==> config.mk <==
export PLATFORM = ihp-sg13g2
export DESIGN_NAME = uart_bus_master
export DESIGN_NICKNAME = d
export VERILOG_FILES = /design/src/rtl/uart_bus_master.sv
export SDC_FILE = /design/constraint.sdc
export NUM_CORES = 1
export LEC_CHECK = 0
export ABC_AREA = 0
export ABC_CLOCK_PERIOD_IN_PS = 1180
export BUFFER_PORTS_ARGS = -buffer_cell sg13g2_buf_1
export CAP_MARGIN = 10
export CORE_ASPECT_RATIO = 1.1
export CORE_MARGIN = 20
export CORE_UTILIZATION = 53
export CTS_BUF_LIST = sg13g2_buf_8
export CTS_CLUSTER_SIZE = 6
export DETAILED_ROUTE_END_ITERATION = 6
export PLACE_DENSITY = 0.8
export SYNTH_ARGS = -nofsm -noshare
export SYNTH_HDL_FRONTEND = slang
export SYNTH_SLANG_ARGS = --single-unit
==> constraint.sdc <==
create_clock -name clk -period 1.18 [get_ports clk]
set_input_delay 0.059 -clock clk [delete_from_list [all_inputs] [get_ports clk]]
set_output_delay 0.059 -clock clk [all_outputs]
set_load 0.005 [all_outputs]
==> src/rtl/uart_bus_master.sv <==
// UART command initiator: parses 'W'/'R' frames from the receive byte stream,
// performs one 32-bit bus access per frame and streams the response bytes back.
//
// state  | meaning
// -------+------------------------------------------------------------
// IDLE   | waiting for a command byte; other bytes are dropped
// ADDR   | collecting 4 address bytes, MSB first
// DATA   | collecting 4 write-data bytes, MSB first
// ACCESS | single-cycle bus strobe
// WAIT   | counting read latency until bus_din is valid
// RESP   | offering response bytes to the transmit FIFO
module uart_bus_master #(
  parameter int READ_LATENCY = 1,
  parameter int TIMEOUT      = 1000000
) (
  input  logic        clk,
  input  logic        rst,
  input  logic        s_valid,
  input  logic [7:0]  s_data,
  output logic        s_ready,
  output logic        m_valid,
  output logic [7:0]  m_data,
  input  logic        m_ready,
  output logic [31:0] bus_addr,
  output logic [31:0] bus_dout,
  output logic [3:0]  bus_we,
  output logic        bus_en,
  input  logic [31:0] bus_din
);

  localparam logic [7:0]  CMD_WRITE = 8'h57;
  localparam logic [7:0]  CMD_READ  = 8'h52;
  localparam logic [7:0]  RESP_OK   = 8'h4B;
  localparam logic [23:0] TO_LAST   = 24'(TIMEOUT - 1);
  localparam logic [3:0]  LAT_LOAD  = 4'(READ_LATENCY - 1);

  typedef enum logic [2:0] {
    IDLE,
    ADDR,
    DATA,
    ACCESS,
    WAIT,
    RESP
  } stateT;

  stateT       state;
  stateT       stateNext;
  logic        isWrite;
  logic [1:0]  byteCnt;
  logic [23:0] toCnt;
  logic [3:0]  latCnt;
  logic [31:0] respReg;
  logic [2:0]  respCnt;
  logic        isCmd;

  assign isCmd = (s_data == CMD_WRITE) || (s_data == CMD_READ);

  // State register.
  always_ff @(posedge clk) begin
    if (rst) begin
      state <= IDLE;
    end else begin
      state <= stateNext;
    end
  end

  // Next-state decode and handshake/bus outputs; everything is forced quiet during reset.
  always_comb begin
    stateNext = state;
    s_ready   = 1'b0;
    m_valid   = 1'b0;
    m_data    = 8'h00;
    bus_en    = 1'b0;
    bus_we    = 4'h0;
    if (!rst) begin
      case (state)
        IDLE: begin
          s_ready = 1'b1;
          if (s_valid && isCmd) begin
            stateNext = ADDR;
          end
        end
        ADDR: begin
          s_ready = 1'b1;
          if (s_valid) begin
            if (byteCnt == 2'd3) begin
              stateNext = isWrite ? DATA : ACCESS;
            end
          end else if (toCnt == TO_LAST) begin
            stateNext = IDLE;
          end
        end
        DATA: begin
          s_ready = 1'b1;
          if (s_valid) begin
            if (byteCnt == 2'd3) begin
              stateNext = ACCESS;
            end
          end else if (toCnt == TO_LAST) begin
            stateNext = IDLE;
          end
        end
        ACCESS: begin
          bus_en    = 1'b1;
          bus_we    = isWrite ? 4'hF : 4'h0;
          stateNext = isWrite ? RESP : WAIT;
        end
        WAIT: begin
          if (latCnt == 4'd0) begin
            stateNext = RESP;
          end
        end
        RESP: begin
          m_valid = 1'b1;
          m_data  = respReg[31:24];
          if (m_ready && (respCnt == 3'd1)) begin
            stateNext = IDLE;
          end
        end
        default: stateNext = IDLE;
      endcase
    end
  end

  // Datapath: field shifting, inter-byte timeout, read latency and response shifter.
  always_ff @(posedge clk) begin
    if (rst) begin
      isWrite  <= 1'b0;
      byteCnt  <= 2'd0;
      toCnt    <= 24'd0;
      latCnt   <= 4'd0;
      respReg  <= 32'd0;
      respCnt  <= 3'd0;
      bus_addr <= 32'd0;
      bus_dout <= 32'd0;
    end else begin
      case (state)
        IDLE: begin
          if (s_valid && isCmd) begin
            isWrite <= (s_data == CMD_WRITE);
            byteCnt <= 2'd0;
            toCnt   <= 24'd0;
          end
        end
        ADDR: begin
          if (s_valid) begin
            bus_addr <= {bus_addr[23:0], s_data};
            byteCnt  <= byteCnt + 2'd1;
            toCnt    <= 24'd0;
          end else begin
            toCnt <= toCnt + 24'd1;
          end
        end
        DATA: begin
          if (s_valid) begin
            bus_dout <= {bus_dout[23:0], s_data};
            byteCnt  <= byteCnt + 2'd1;
            toCnt    <= 24'd0;
          end else begin
            toCnt <= toCnt + 24'd1;
          end
        end
        ACCESS: begin
          if (isWrite) begin
            respReg <= {RESP_OK, 24'h000000};
            respCnt <= 3'd1;
          end else begin
            latCnt <= LAT_LOAD;
          end
        end
        WAIT: begin
          if (latCnt == 4'd0) begin
            respReg <= bus_din;
            respCnt <= 3'd4;
          end else begin
            latCnt <= latCnt - 4'd1;
          end
        end
        RESP: begin
          if (m_ready) begin
            respReg <= {respReg[23:0], 8'h00};
            respCnt <= respCnt - 3'd1;
          end
        end
        default: begin
          respCnt <= 3'd0;
        end
      endcase
    end
  end

endmodule

# Word-level counts from Yosys, hierarchy flattened
# Index checks and enable logic that the tools add are counted.
dict set report totals {
  register_bits 133
  wordCells 92
}
dict set report classes {
  mux 39
  add_sub_neg 4
  n_reduce_logical 19
  n_eq_ne 20
  n_bitwise 1
}
# cell n
set op_table {}
lappend op_table {{32-bit two-way mux} 3}
lappend op_table {{32-bit one-hot mux with 3 select lines} 1}
lappend op_table {{24-bit two-way mux} 2}
lappend op_table {{24-bit one-hot mux with 2 select lines} 1}
lappend op_table {{3-bit two-way mux} 11}
lappend op_table {{24-bit by 1-bit adder with 24-bit output (second input constant)} 1}
lappend op_table {{24-bit by 20-bit == test with 1-bit output (second input constant)} 1}
lappend op_table {{4-bit two-way mux} 5}
lappend op_table {{3-bit one-hot mux with 6 select lines} 1}
lappend op_table {{8-bit by 7-bit == test with 1-bit output (second input constant)} 2}
lappend op_table {{8-bit two-way mux} 2}
lappend op_table {{2-bit != test (second input constant)} 7}
lappend op_table {{3-bit one-hot mux with 4 select lines} 1}
lappend op_table {{1-bit two-way mux} 8}
lappend op_table {{4-bit one-hot mux with 2 select lines} 1}
lappend op_table {{2-bit AND reduction} 4}
lappend op_table {{4-bit AND reduction} 2}
lappend op_table {{3-bit by 1-bit == test with 1-bit output (second input constant)} 2}
lappend op_table {{3-bit by 2-bit == test with 1-bit output (second input constant)} 2}
lappend op_table {{3-bit == test (second input constant)} 2}
lappend op_table {{3-bit != test (second input constant)} 2}
lappend op_table {{3-bit AND reduction} 2}
lappend op_table {{5-bit AND reduction} 1}
lappend op_table {{4-bit logical NOT} 1}
lappend op_table {{other kinds (15)} 18}

# Longest topological paths before layout
# Gate-level depths: netlist of the first run.
dict set report logic_depth {
  depth_word 5
  ltp_mapped 9
}

# Worst setup path before layout of the first run
# No wires, ideal clock.
dict set report synth_path {
  kind {reg-to-reg}
  startpoint {register toCnt[2]}
  endpoint {register toCnt[19]}
  path_slack_ps -7
  stages_incl_launch_ff 7
  arrival_time_ps 1065
  required_time_ps 1058
  cell_sequence {dfrbpq_1 nand3_1 nor3_2 buf_8 nand4_1 a21oi_2 mux2_1}
}
dict set report synth_between {
  elab_chain_len 3
}
# item line
set synth_rtl {}
lappend synth_rtl {{start: declaration} 50} ;# logic [23:0] toCnt;
lappend synth_rtl {{start signal: assignment} 151} ;# toCnt <= toCnt + 24'd1;
lappend synth_rtl {{start signal: assignment} 160} ;# toCnt <= toCnt + 24'd1;
lappend synth_rtl {{24-bit by 1-bit adder with 24-bit output} {151, 160}}
lappend synth_rtl {{24-bit two-way mux} {146, 155}}
lappend synth_rtl {{24-bit one-hot mux with 2 select lines} 137} ;# case (state)
# Every way passes these cells.
# A chain may end at the register's enable or synchronous reset.

# Worst setup path in the final report of the first run
dict set report layout_path {
  startpoint {register state[1]}
  endpoint {output port m_data[1]}
}
dict set report layout_between {
  elab_chain_len 3
}
# item line
set layout_rtl {}
lappend layout_rtl {{start: declaration} 46} ;# stateT state;
lappend layout_rtl {{start signal: assignment} 63} ;# state <= stateNext;
lappend layout_rtl {{3-bit == test} 76} ;# case (state)
lappend layout_rtl {{8-bit two-way mux} 76}
lappend layout_rtl {{8-bit two-way mux} 75} ;# if (!rst) begin
lappend layout_rtl {{end: declaration} 22} ;# output logic [7:0] m_data,
# Every way passes these cells.

==> results of run 1 <==
[cell type report]
type	count	area [µm²]	share of cell area [%]
Clock inverter	7	38.1	0.218
Multi-Input combinational cell	569	5600	32.1
Timing Repair Buffer	316	3000	17.2
Tie cell	133	965	5.53
Sequential cell	133	6530	37.4
Inverter	30	165	0.946
Clock buffer	49	1160	6.62
[metal layers]
layer	routed length, µm	track usage (%)	vias up
Metal3	10900	13.6	217
Metal1	-	-	3576
Metal5	0	0	-
Metal4	1310	0.556	0
Metal2	15600	25.7	3079
[critical path, delay by kind of cell, from the launching register on]
| family | cells | cell delay [ns] |
|---|---|---|
| buffers and inverters | 3 | 0.29 |
| flip-flops | 1 | 0.22 |
| AND/OR/NAND/NOR | 3 | 0.33 |
[power groups by stage]
stage | sequential, mW | clock [mW] | combinational (mW)
global placement | 6.24 | 0 | 0.783
detailed placement | 6.24 | 0 | 0.794
global route | 6.19 | 4.79 | 1.00
floorplan | 6.23 | 0 | 0.496
finish | 6.19 | 4.55 | 0.919
CTS | 6.19 | 4.58 | 0.845
[path summary, 6_finish.rpt]
check / endpoint / depth (start not counted) / start
worst max-delay path: m_data[1] / 6 / state[1]$_SDFFE_PP0P_
worst max register to register: toCnt[9]$_SDFFE_PP0P_ / 7 / toCnt[3]$_SDFFE_PP0P_
worst min-delay path: bus_dout[7]$_SDFFE_PP0P_ / 4 / s_data[7]
worst min register to register: latCnt[3]$_SDFFE_PP0P_ / 1 / latCnt[3]$_SDFFE_PP0P_
[through the flow]
step	std cells	hold slack [ns]	TNS, ns	total power [mW]
3_5_place_dp	1146	0.242	-0.680	7.03
5_1_grt	1237	0.0197	-3.33	12.0
3_3_place_gp	1145	0.236	-0.260	7.02
2_1_floorplan	937	0.165	0	6.72
4_1_cts	1223	0.0160	-0.00755	11.6
6_report	1237	0.0359	-0.180	11.7
[cell usage after synthesis]
library cell and n:
buf_8 9, a22oi_1 3, dfrbpq_1 133, or3_1 3, buf_4 7, tiehi 1
nor4_1 2, o21ai_1 14, mux2_1 47, and3_1 6, nand2_1 176, nand3_1 48
a221oi_1 3, a21o_1 1, a21oi_1 120, nor3_2 3, inv_1 30, a21oi_2 1
nor2b_2 1, xor2_1 1, and2_1 15, buf_2 15, nand2b_1 7, xnor2_1 2
nor4_2 1, nand3b_1 6, buf_1 41, nor3_1 59, and4_1 3, nor2b_1 5
nand4_1 14, or4_1 2, or2_1 4, nor2_1 22
[flip-flops by register name, indices dropped and copies added (netlist names)]
| register | count |
|---|---|
| latCnt | 4 |
| bus_dout | 32 |
| state | 3 |
| respCnt | 3 |
| respReg | 32 |
| byteCnt | 2 |
| toCnt | 24 |
| bus_addr | 32 |
| isWrite | 1 |
[logic make-up (layout without fill, tap and decap cells)]
kind of cell / Yosys count / in the layout
DFF: 133 / 133
muxes: 47 / 47
and+or+nand+nor: 377 / 377
buffers and inverters: 102 / 402
xor gates and xnor gates: 3 / 3
AOI/OAI and AO/OA: 142 / 142
other: 1 / 133
[placed cells by master (no fill, tap or decap), types with 30 or more instances in the layout]
cell      count
buf_2        30
nand3_1      48
inv_1        36
dfrbpq_1    127
a21oi_1     107
nand2_1     173
mux2_1       47
nor3_1       52
tiehi       133
buf_1       233
buf_8        73
[repair_timing]
item	CTS	global route
setup buffers	8	15
endpoints found under the setup margin	48	103
gates resized for setup	19	70
endpoints found under the hold margin	18	0
pin swaps	5	47
hold buffers	13	0
==> run metrics, run 1 <==
status finished, violations left; violated checks fanout limit, setup timing; n_diodes 0; IO Pins 123; core footprint 23500 µm²; Skew-Pair Late Insertion Delay 0.31 ns; Synth area leader dfrbpq_1; crit start category register; H-tree Lvls 5; Worst Path Required about 1.1 ns; Combinational Power Share approximately 7.9%; Die ar. 38300 µm²; worst slack at placement -0.0711 ns; post-synthesis register bit count 133; top fanout value on the critical path 7; Seq pwr share a little over half; initial antenna violation count 0; Power Internal ~9.6 mW; Pins Over Slew Limit 0; CTS Buf Count 49; worst clock skew between 0.009 and 0.01 ns; final WL 27800 µm; filler instances approximately 1000; compound-gate portion of the synthesized area 10.3%; Mapped Cells about 810; Final ANT Viol Nets 0; Max Cap Viol 0; Final setup violation count 14; Yosys cell types 34; Final Hold Fails 0; PwrDens 668 nW/µm²; Synth Warn # 1; Simple-Gate Fraction of Synth Area between 20 and 25%; largest cells by area after synthesis dfrbpq_1 (51%), nand2_1 (9.9%), a21oi_1 (8.5%), mux2_1 (6.6%), nor3_1 (4.2%); most frequent CP cell buf_2; critical-path cell list nand2b_2, buf_8, nor2_2, buf_2, and2_1, buf_2; switching portion of total power 17.3%; # rows 42; multiplexer share of the synthesized area between 6 and 7%; CTS tree done; Vias/cell 5.56; Slew @ Worst Pin 0.230 ns; IO buf count 122; critical setup path kind reg2out; worst hold path type in2reg; fin crit share 103%; instance area at placement about 15000 µm²; Placer Congestion 0.532; estimated wirelength of the detail-placed design ~20000 µm; clock network power share roughly two fifths; # clock sinks 133; grt ovf 0; share of post-route cells with drive strength above 1 between 10% and 20%; area grow syn2layout 35.7%; xor/xnor share of the synthesized area less than 1%; Tot GR Track Use 9.60%; Detailed Route Iter0 Violations approximately 420; largest family of logic cells by synthesized area simple AND/OR/NAND/NOR gates; CP max-delay cell dfrbpq_2; register area share after synthesis between 50% and 60%; via count roughly 6900; TAP cells 0; Leak between 400 and 500 nW; Pre-Repair DR Iteration Count 4; largest net degree at the start of global routing 17; maximum buffer depth of the clock tree 3; delay of the slowest critical-path stage approximately 0.22 ns; Initial Utilization between 50% and 60%; max frequency a little over 800 MHz; setup slack, reg-to-reg -0.02 ns; Finished Core Util between 70% and 80%; max-fanout violation count 1; CTS root buf buf_8; DR DRC count 0; total net switching power roughly 2.0 mW; final instance area between 15000 and 20000 µm²; Avg WL per Cell between 20 and 25 µm; Die H ~200 µm; crit end category output pin; RSZ-0062 raised after global routing yes; Slew headroom 90.8%; via count of the first global-routing pass 6841; first-pass GRT wire length about 43000 µm; Worst-path clk slew ~0.02 ns; die width between 150 and 200 µm; crit path DAT about 1.2 ns; Tmin final 1.21 ns; synthesized area around 13000 µm²; NumNets Final about 1300; Synth top area share between 50% and 60%; Peak supply drop approximately 11 mV; mean post-synth cell area between 15 and 20 µm²; setup ws final -0.0318 ns
No activity file was read; power rests on OpenSTA's default activity.
==> inputs of run 2 (changes only) <==
ABC_CLOCK_PERIOD_IN_PS = 1400   (was 1180)
CORE_UTILIZATION = 63   (was 53)
PLACE_DENSITY = 0.9   (was 0.8)
clock period = 1.4 ns   (was 1.18 ns; I/O delays follow)
==> run metrics, run 2 (synthesized netlist as in run 1, its figures left out) <==
CTS tree done; Slew headroom 84.3% (-6.5 points); violated checks fanout limit; Worst-path clk slew 0.02 ns (about the same); most common cell after layout, fill and taps aside buf_1; largest net degree at the start of global routing 17 (unchanged); Die H 190 µm (-6.7%); initial antenna violation count 0 (unchanged); CTS Buf Count 49 (unchanged); Pins Over Slew Limit 0 (unchanged); worst hold path type in2reg; most frequent cells in the layout buf_1 (203), nand2_1 (175), tiehi (133); die width 176 µm (-6.5%); PwrDens 601 nW/µm² (-10%); IO Pins 123 (unchanged); Leak 324 nW (-35%); Final ANT Viol Nets 0 (unchanged); Tmin final ~1.4 ns; DR DRC count 0 (unchanged); # rows 38 (-9.5%); Worst Path Required 1.58 ns (+0.46 ns); worst clock skew 0.0142 ns (+0.00443 ns); IO buf count 122 (unchanged); setup ws final 0.0446 ns (+0.0764 ns); Pre-Repair DR Iteration Count 5 (+1); H-tree Lvls 5 (unchanged); Peak supply drop 8.01 mV (-24%); Final Hold Fails 0 (unchanged); Tot GR Track Use 12.8% (+3.2 points); max frequency roughly 740 MHz; Avg WL per Cell 27.6 µm (+23%); status finished, violations left; crit end category register; core footprint 19500 µm² (-17%); crit start category primary input; via count 7427 (+8.1%); Initial Utilization 65.9% (+11 points); estimated wirelength of the detail-placed design 20100 µm (about the same); grt ovf 0 (unchanged); worst slack at placement 0.0618 ns (+0.133 ns); max-fanout violation count 1 (unchanged); wl on Metal2 17300 µm (+11%); share of post-route cells with drive strength above 1 7.82% (-5.9 points); TAP cells 0 (unchanged); crit path DAT 1.53 ns (+0.38 ns); Final setup violation count 0 (-14); Placer Congestion 0.522 (-1.8%); n_diodes 0 (unchanged); WL Metal4 3620 µm (+180%); fin crit share between 90% and 100%; Die ar. 33500 µm² (-13%); final WL 32100 µm (+15%); Metal3 wire length 11200 µm (+2.6%); Detailed Route Iter0 Violations 716 (+69%); # clock sinks 133 (unchanged); setup_tns 0 ns (+0.180 ns); top flop regs bus_addr: 32 flops, bus_dout: 32 flops, respReg: 32 flops; Skew-Pair Late Insertion Delay 0.31 ns (about the same); Max Cap Viol 0 (unchanged); top fanout value on the critical path 7 (unchanged); Slew @ Worst Pin 0.393 ns (+0.163 ns); area grow syn2layout 26.9%; NumNets Final 1204 (-5.6%); maximum buffer depth of the clock tree 3 (unchanged); first-pass GRT wire length 49000 µm (+13%); via count of the first global-routing pass 6953 (+1.6%); CTS root buf buf_8; Vias/cell 6.39 (+15%); critical setup path kind in2reg
-- run 2: final cells by class --
cell class / instances / area [µm²]
sequential: 133 / 6520
multi-input combinational: 569 / 5450
fill: 630 / 3200
timing repair buffer: 244 / 2040
clock buffer: 49 / 1160
tie: 133 / 965
inverter: 30 / 163
clock inverter: 5 / 27.2
-- run 2: worst max-delay path: stages --
cell,delay [ns]
dlygate4sd3_1,0.38
buf_1,0.11
inv_1,0.05
nand3b_1,0.21
nor3_1,0.19
buf_1,0.18
buf_1,0.17
nor3_1,0.07
mux2_1,0.11
-- run 2: power by group --
part | internal, mW | switching [mW]
Combinational | 0.272 | 0.400
Clock | 2.57 | 1.34
Sequential | 5.19 | 0.0268
Total | 8.03 | 1.76
-- run 2: metrics by stage --
step | hold slack [ns] | std cells | utilization, % | instance area (µm²) | total power [mW]
2_1_floorplan | 0.176 | 937 | - | 13800 | 5.67
3_3_place_gp | 0.246 | 1090 | 76.0 | 14800 | 5.83
3_5_place_dp | 0.251 | 1090 | 76.0 | 14800 | 5.84
4_1_cts | 0.000510 | 1157 | 83.2 | 16200 | 9.69
5_1_grt | 0.0105 | 1163 | 83.6 | 16300 | 10.0
6_report | 0.0203 | 1163 | 83.6 | 16300 | 9.80
-- run 2: metal layers --
metal	part of all wire, %	track usage (%)
Metal2	54	36.2
Metal3	35	15.5
Metal4	11	2.13
Metal5	0.11	0
-- run 2: path summary, 6_finish.rpt --
kind / from / endpoint / slack, ns / depth (start not counted)
hold reg to reg: latCnt[3]$_SDFFE_PP0P_ / latCnt[3]$_SDFFE_PP0P_ / 0.29 / 1
hold / removal: rst / state[0]$_SDFFE_PP0P_ / 0.02 / 2
setup / recovery: s_data[5] / toCnt[1]$_SDFFE_PP0P_ / 0.04 / 9
setup reg to reg: state[1]$_SDFFE_PP0P_ / respReg[0]$_SDFFE_PP0P_ / 0.07 / 7
-- run 2: repair_timing --
| item | CTS | global route |
|---|---|---|
| endpoints found under the setup margin | 24 | 68 |
| setup buffers | 0 | 6 |
| gates resized for setup | 6 | 11 |
| endpoints found under the hold margin | 17 | 0 |
| hold buffers | 13 | 0 |
| pin swaps | 0 | 6 |
==> inputs of run 3 (changes only) <==
ABC_AREA = 1   (was 0)
CORE_UTILIZATION = 61   (was 63)
CTS_CLUSTER_DIAMETER = 30   (was not set)
PLACE_DENSITY = 0.89   (was 0.9)
==> run metrics, run 3 <==
status finished, violations left; violated checks fanout limit, setup timing; # clock sinks 133 (unchanged); setup_tns -0.0763 ns (-0.0763 ns); Vias/cell 5.89 (-7.8%); clock network power share 32.7% (-7.1 points); top fanout value on the critical path 3 (-4); Post-Layout Cell Count 1109 (-4.6%); Slew @ Worst Pin 0.269 ns (-0.125 ns); critical setup path kind reg2reg; Die H 184 µm (-3.3%); Peak supply drop 6.25 mV (-22%); worst hold path type in2reg; initial antenna violation count 0 (unchanged); fin crit share 102% (+5.5 points); critical path's top delay family simple AND/OR/NAND/NOR gates; DR DRC count 0 (unchanged); Leak 306 nW (-5.5%); final instance area 15500 µm² (-5.2%); multiplexer share of the synthesized area 0% (-6.6 points); Die ar. 31300 µm² (-6.4%); via count 6532 (-12%); first-pass GRT wire length 39400 µm (-20%); n_diodes 0 (unchanged); Initial Utilization 62.9% (-3.0 points); delay of the slowest critical-path stage 0.19 ns (-0.19 ns); Worst Path Required 1.58 ns (about the same); largest family of logic cells by synthesized area compound AO/OA/AOI/OAI gates; synthesized area 11400 µm² (-11%); xor/xnor share of the synthesized area 0.127% (-0.21 points); setup ws final -0.0324 ns (-0.0770 ns); Yosys cell types 27 (-21%); PwrDens 755 nW/µm² (+26%); Avg WL per Cell 24.7 µm (-10%); Skew-Pair Late Insertion Delay 0.30 ns (about the same); TAP cells 0 (unchanged); commonest cells in the netlist dfrbpq_1 (133), inv_1 (123), a21oi_1 (113); Tot GR Track Use 11.0% (-1.8 points); Final Hold Fails 0 (unchanged); Pre-Repair DR Iteration Count 5 (unchanged); maximum buffer depth of the clock tree 3 (unchanged); top flop regs bus_addr: 32 flops, bus_dout: 32 flops, respReg: 32 flops; IO buf count 122 (unchanged); CTS tree done; most common cell after layout, fill and taps aside buf_1; post-synthesis register bit count 133 (unchanged); Slew headroom 89.3% (+5.0 points); Synth top area share 57.0% (+6.3 points); Placer Congestion 0.539 (+3.2%); CTS root buf buf_8; max-fanout violation count 1 (unchanged); area grow syn2layout 35.2%; via count of the first global-routing pass 5925 (-15%); Final setup violation count 5 (+5); grt ovf 0 (unchanged); Mapped Cells 727 (-9.7%); switching portion of total power 21.4% (+3.4 points); crit end category register; CP max-delay cell dfrbpq_2; largest net degree at the start of global routing 17 (unchanged); Synth Warn # 1 (unchanged); CTS Buf Count 49 (unchanged); Power Total 11.7 mW (+19%); Synth area leader dfrbpq_1; register area share after synthesis 57.0% (+6.3 points); die width 171 µm (-3.2%); Worst-path clk slew 0.02 ns (about the same); Pins Over Slew Limit 0 (unchanged); largest cells by area after synthesis dfrbpq_1 (57%), a21oi_1 (9.0%), o21ai_1 (8.4%), inv_1 (5.9%), nor2_1 (2.7%); filler instances 538 (-15%); final WL 27400 µm (-15%); IO Pins 123 (unchanged); Detailed Route Iter0 Violations 545 (-24%); Seq pwr share 53.0% (-0.3 points); total net switching power 2.50 mW (+42%); crit start category register; critical-path cell list nand2_2, nor2b_2, nand3_1, nor3_2, nand4_1, buf_1, nor3_2, nand2_2, nor2_1, nand3_1, nor2b_1; Power Internal 9.18 mW (+14%); most frequent cells in the layout buf_1 (201), tiehi (133), dfrbpq_1 (124); mean post-synth cell area 15.7 µm² (-1.5%); share of post-route cells with drive strength above 1 12.3% (+4.4 points); estimated wirelength of the detail-placed design 17400 µm (-13%); worst clock skew 0.00884 ns (-0.00541 ns); NumNets Final 1150 (-4.5%); Tmin final 1.43 ns (+0.0770 ns); Max Cap Viol 0 (unchanged); Final ANT Viol Nets 0 (unchanged); Worst Path Buf+Inv 1 (-4); instance area at placement 13700 µm² (-7.9%); DP Cell Count 1023 (-6.1%); Combinational Power Share 14.3% (+7.4 points); RSZ-0062 raised after global routing yes; Simple-Gate Fraction of Synth Area 13.0% (-12 points); # rows 37 (-2.6%); core footprint 18200 µm² (-6.8%); top_reg_cell synth dfrbpq_1; crit path DAT 1.61 ns (+0.08 ns); hold_ws 0.0174 ns (-0.00287 ns); max frequency 698 MHz (-5.4%); compound-gate portion of the synthesized area 20.4% (+10 points); H-tree Lvls 5 (unchanged); most numerous cell in the Yosys netlist dfrbpq_1
## run 3: power by group through the flow
stage / clock (mW) / sequential (mW) / combinational [mW]
after floorplan: 0 / 6.15 / 0.861
after global placement: 0 / 6.17 / 1.32
after detailed placement: 0 / 6.19 / 1.36
after CTS: 3.81 / 6.16 / 1.43
after global routing: 4.03 / 6.22 / 1.82
final: 3.82 / 6.19 / 1.67
## run 3: kinds of logic after synthesis
| group | count (synthesis) |
|---|---|
| AOI/OAI and AO/OA | 249 |
| buffers and inverters | 174 |
| and+or+nand+nor | 169 |
| DFF | 133 |
| xor gates and xnor gates | 1 |
| other | 1 |
## run 3: worst paths after layout
kind / from / endpoint / slack (ns) / cells after the start
setup / recovery: toCnt[0]$_SDFFE_PP0P_ / toCnt[21]$_SDFFE_PP0P_ / -0.03 / 11
hold / removal: bus_din[9] / respReg[9]$_SDFFE_PP0P_ / 0.02 / 3
setup reg to reg: toCnt[0]$_SDFFE_PP0P_ / toCnt[21]$_SDFFE_PP0P_ / -0.03 / 11
hold reg to reg: bus_dout[24]$_SDFFE_PP0P_ / bus_dout[24]$_SDFFE_PP0P_ / 0.28 / 2
## run 3: metrics by stage
step                setup WS, ns  utilization, %
finish                   -0.0324            85.0
global route              -0.138            85.0
CTS                     0.000869            82.9
detailed placement        0.0125            75.0
global placement          0.0478            75.0
floorplan                  0.123               -
## run 3: worst min-delay path: stages
cell	delay, ns
buf_1	0.05
a22oi_1	0.08
a21oi_1	0.07
## run 3: area by class of cell
class / instances / area [µm²] / area share (%)
Sequential cell: 133 / 6530 / 42.2
Multi-Input combinational cell: 419 / 3920 / 25.3
Inverter: 126 / 708 / 4.57
Clock inverter: 5 / 27.2 / 0.176
Tie cell: 133 / 965 / 6.24
Clock buffer: 49 / 1160 / 7.47
Timing Repair Buffer: 244 / 2160 / 14.0
## run 3: repair_timing
| item | CTS | global route |
|---|---|---|
| endpoints found under the setup margin | 13 | 79 |
| pin swaps | 0 | 18 |
| setup buffers | 0 | 17 |
| resized for setup | 3 | 55 |
| hold buffers | 15 | 0 |
| hold endpoints to repair | 15 | 0 |
## run 3: routing by layer
metal   global-route usage, %  vias up  wire (µm)
Metal5                      0        -         83
Metal4                  0.378       14       2400
Metal3                   14.9      390      10600
Metal2                   30.4     2975      14400
Metal1                      -     3153          -
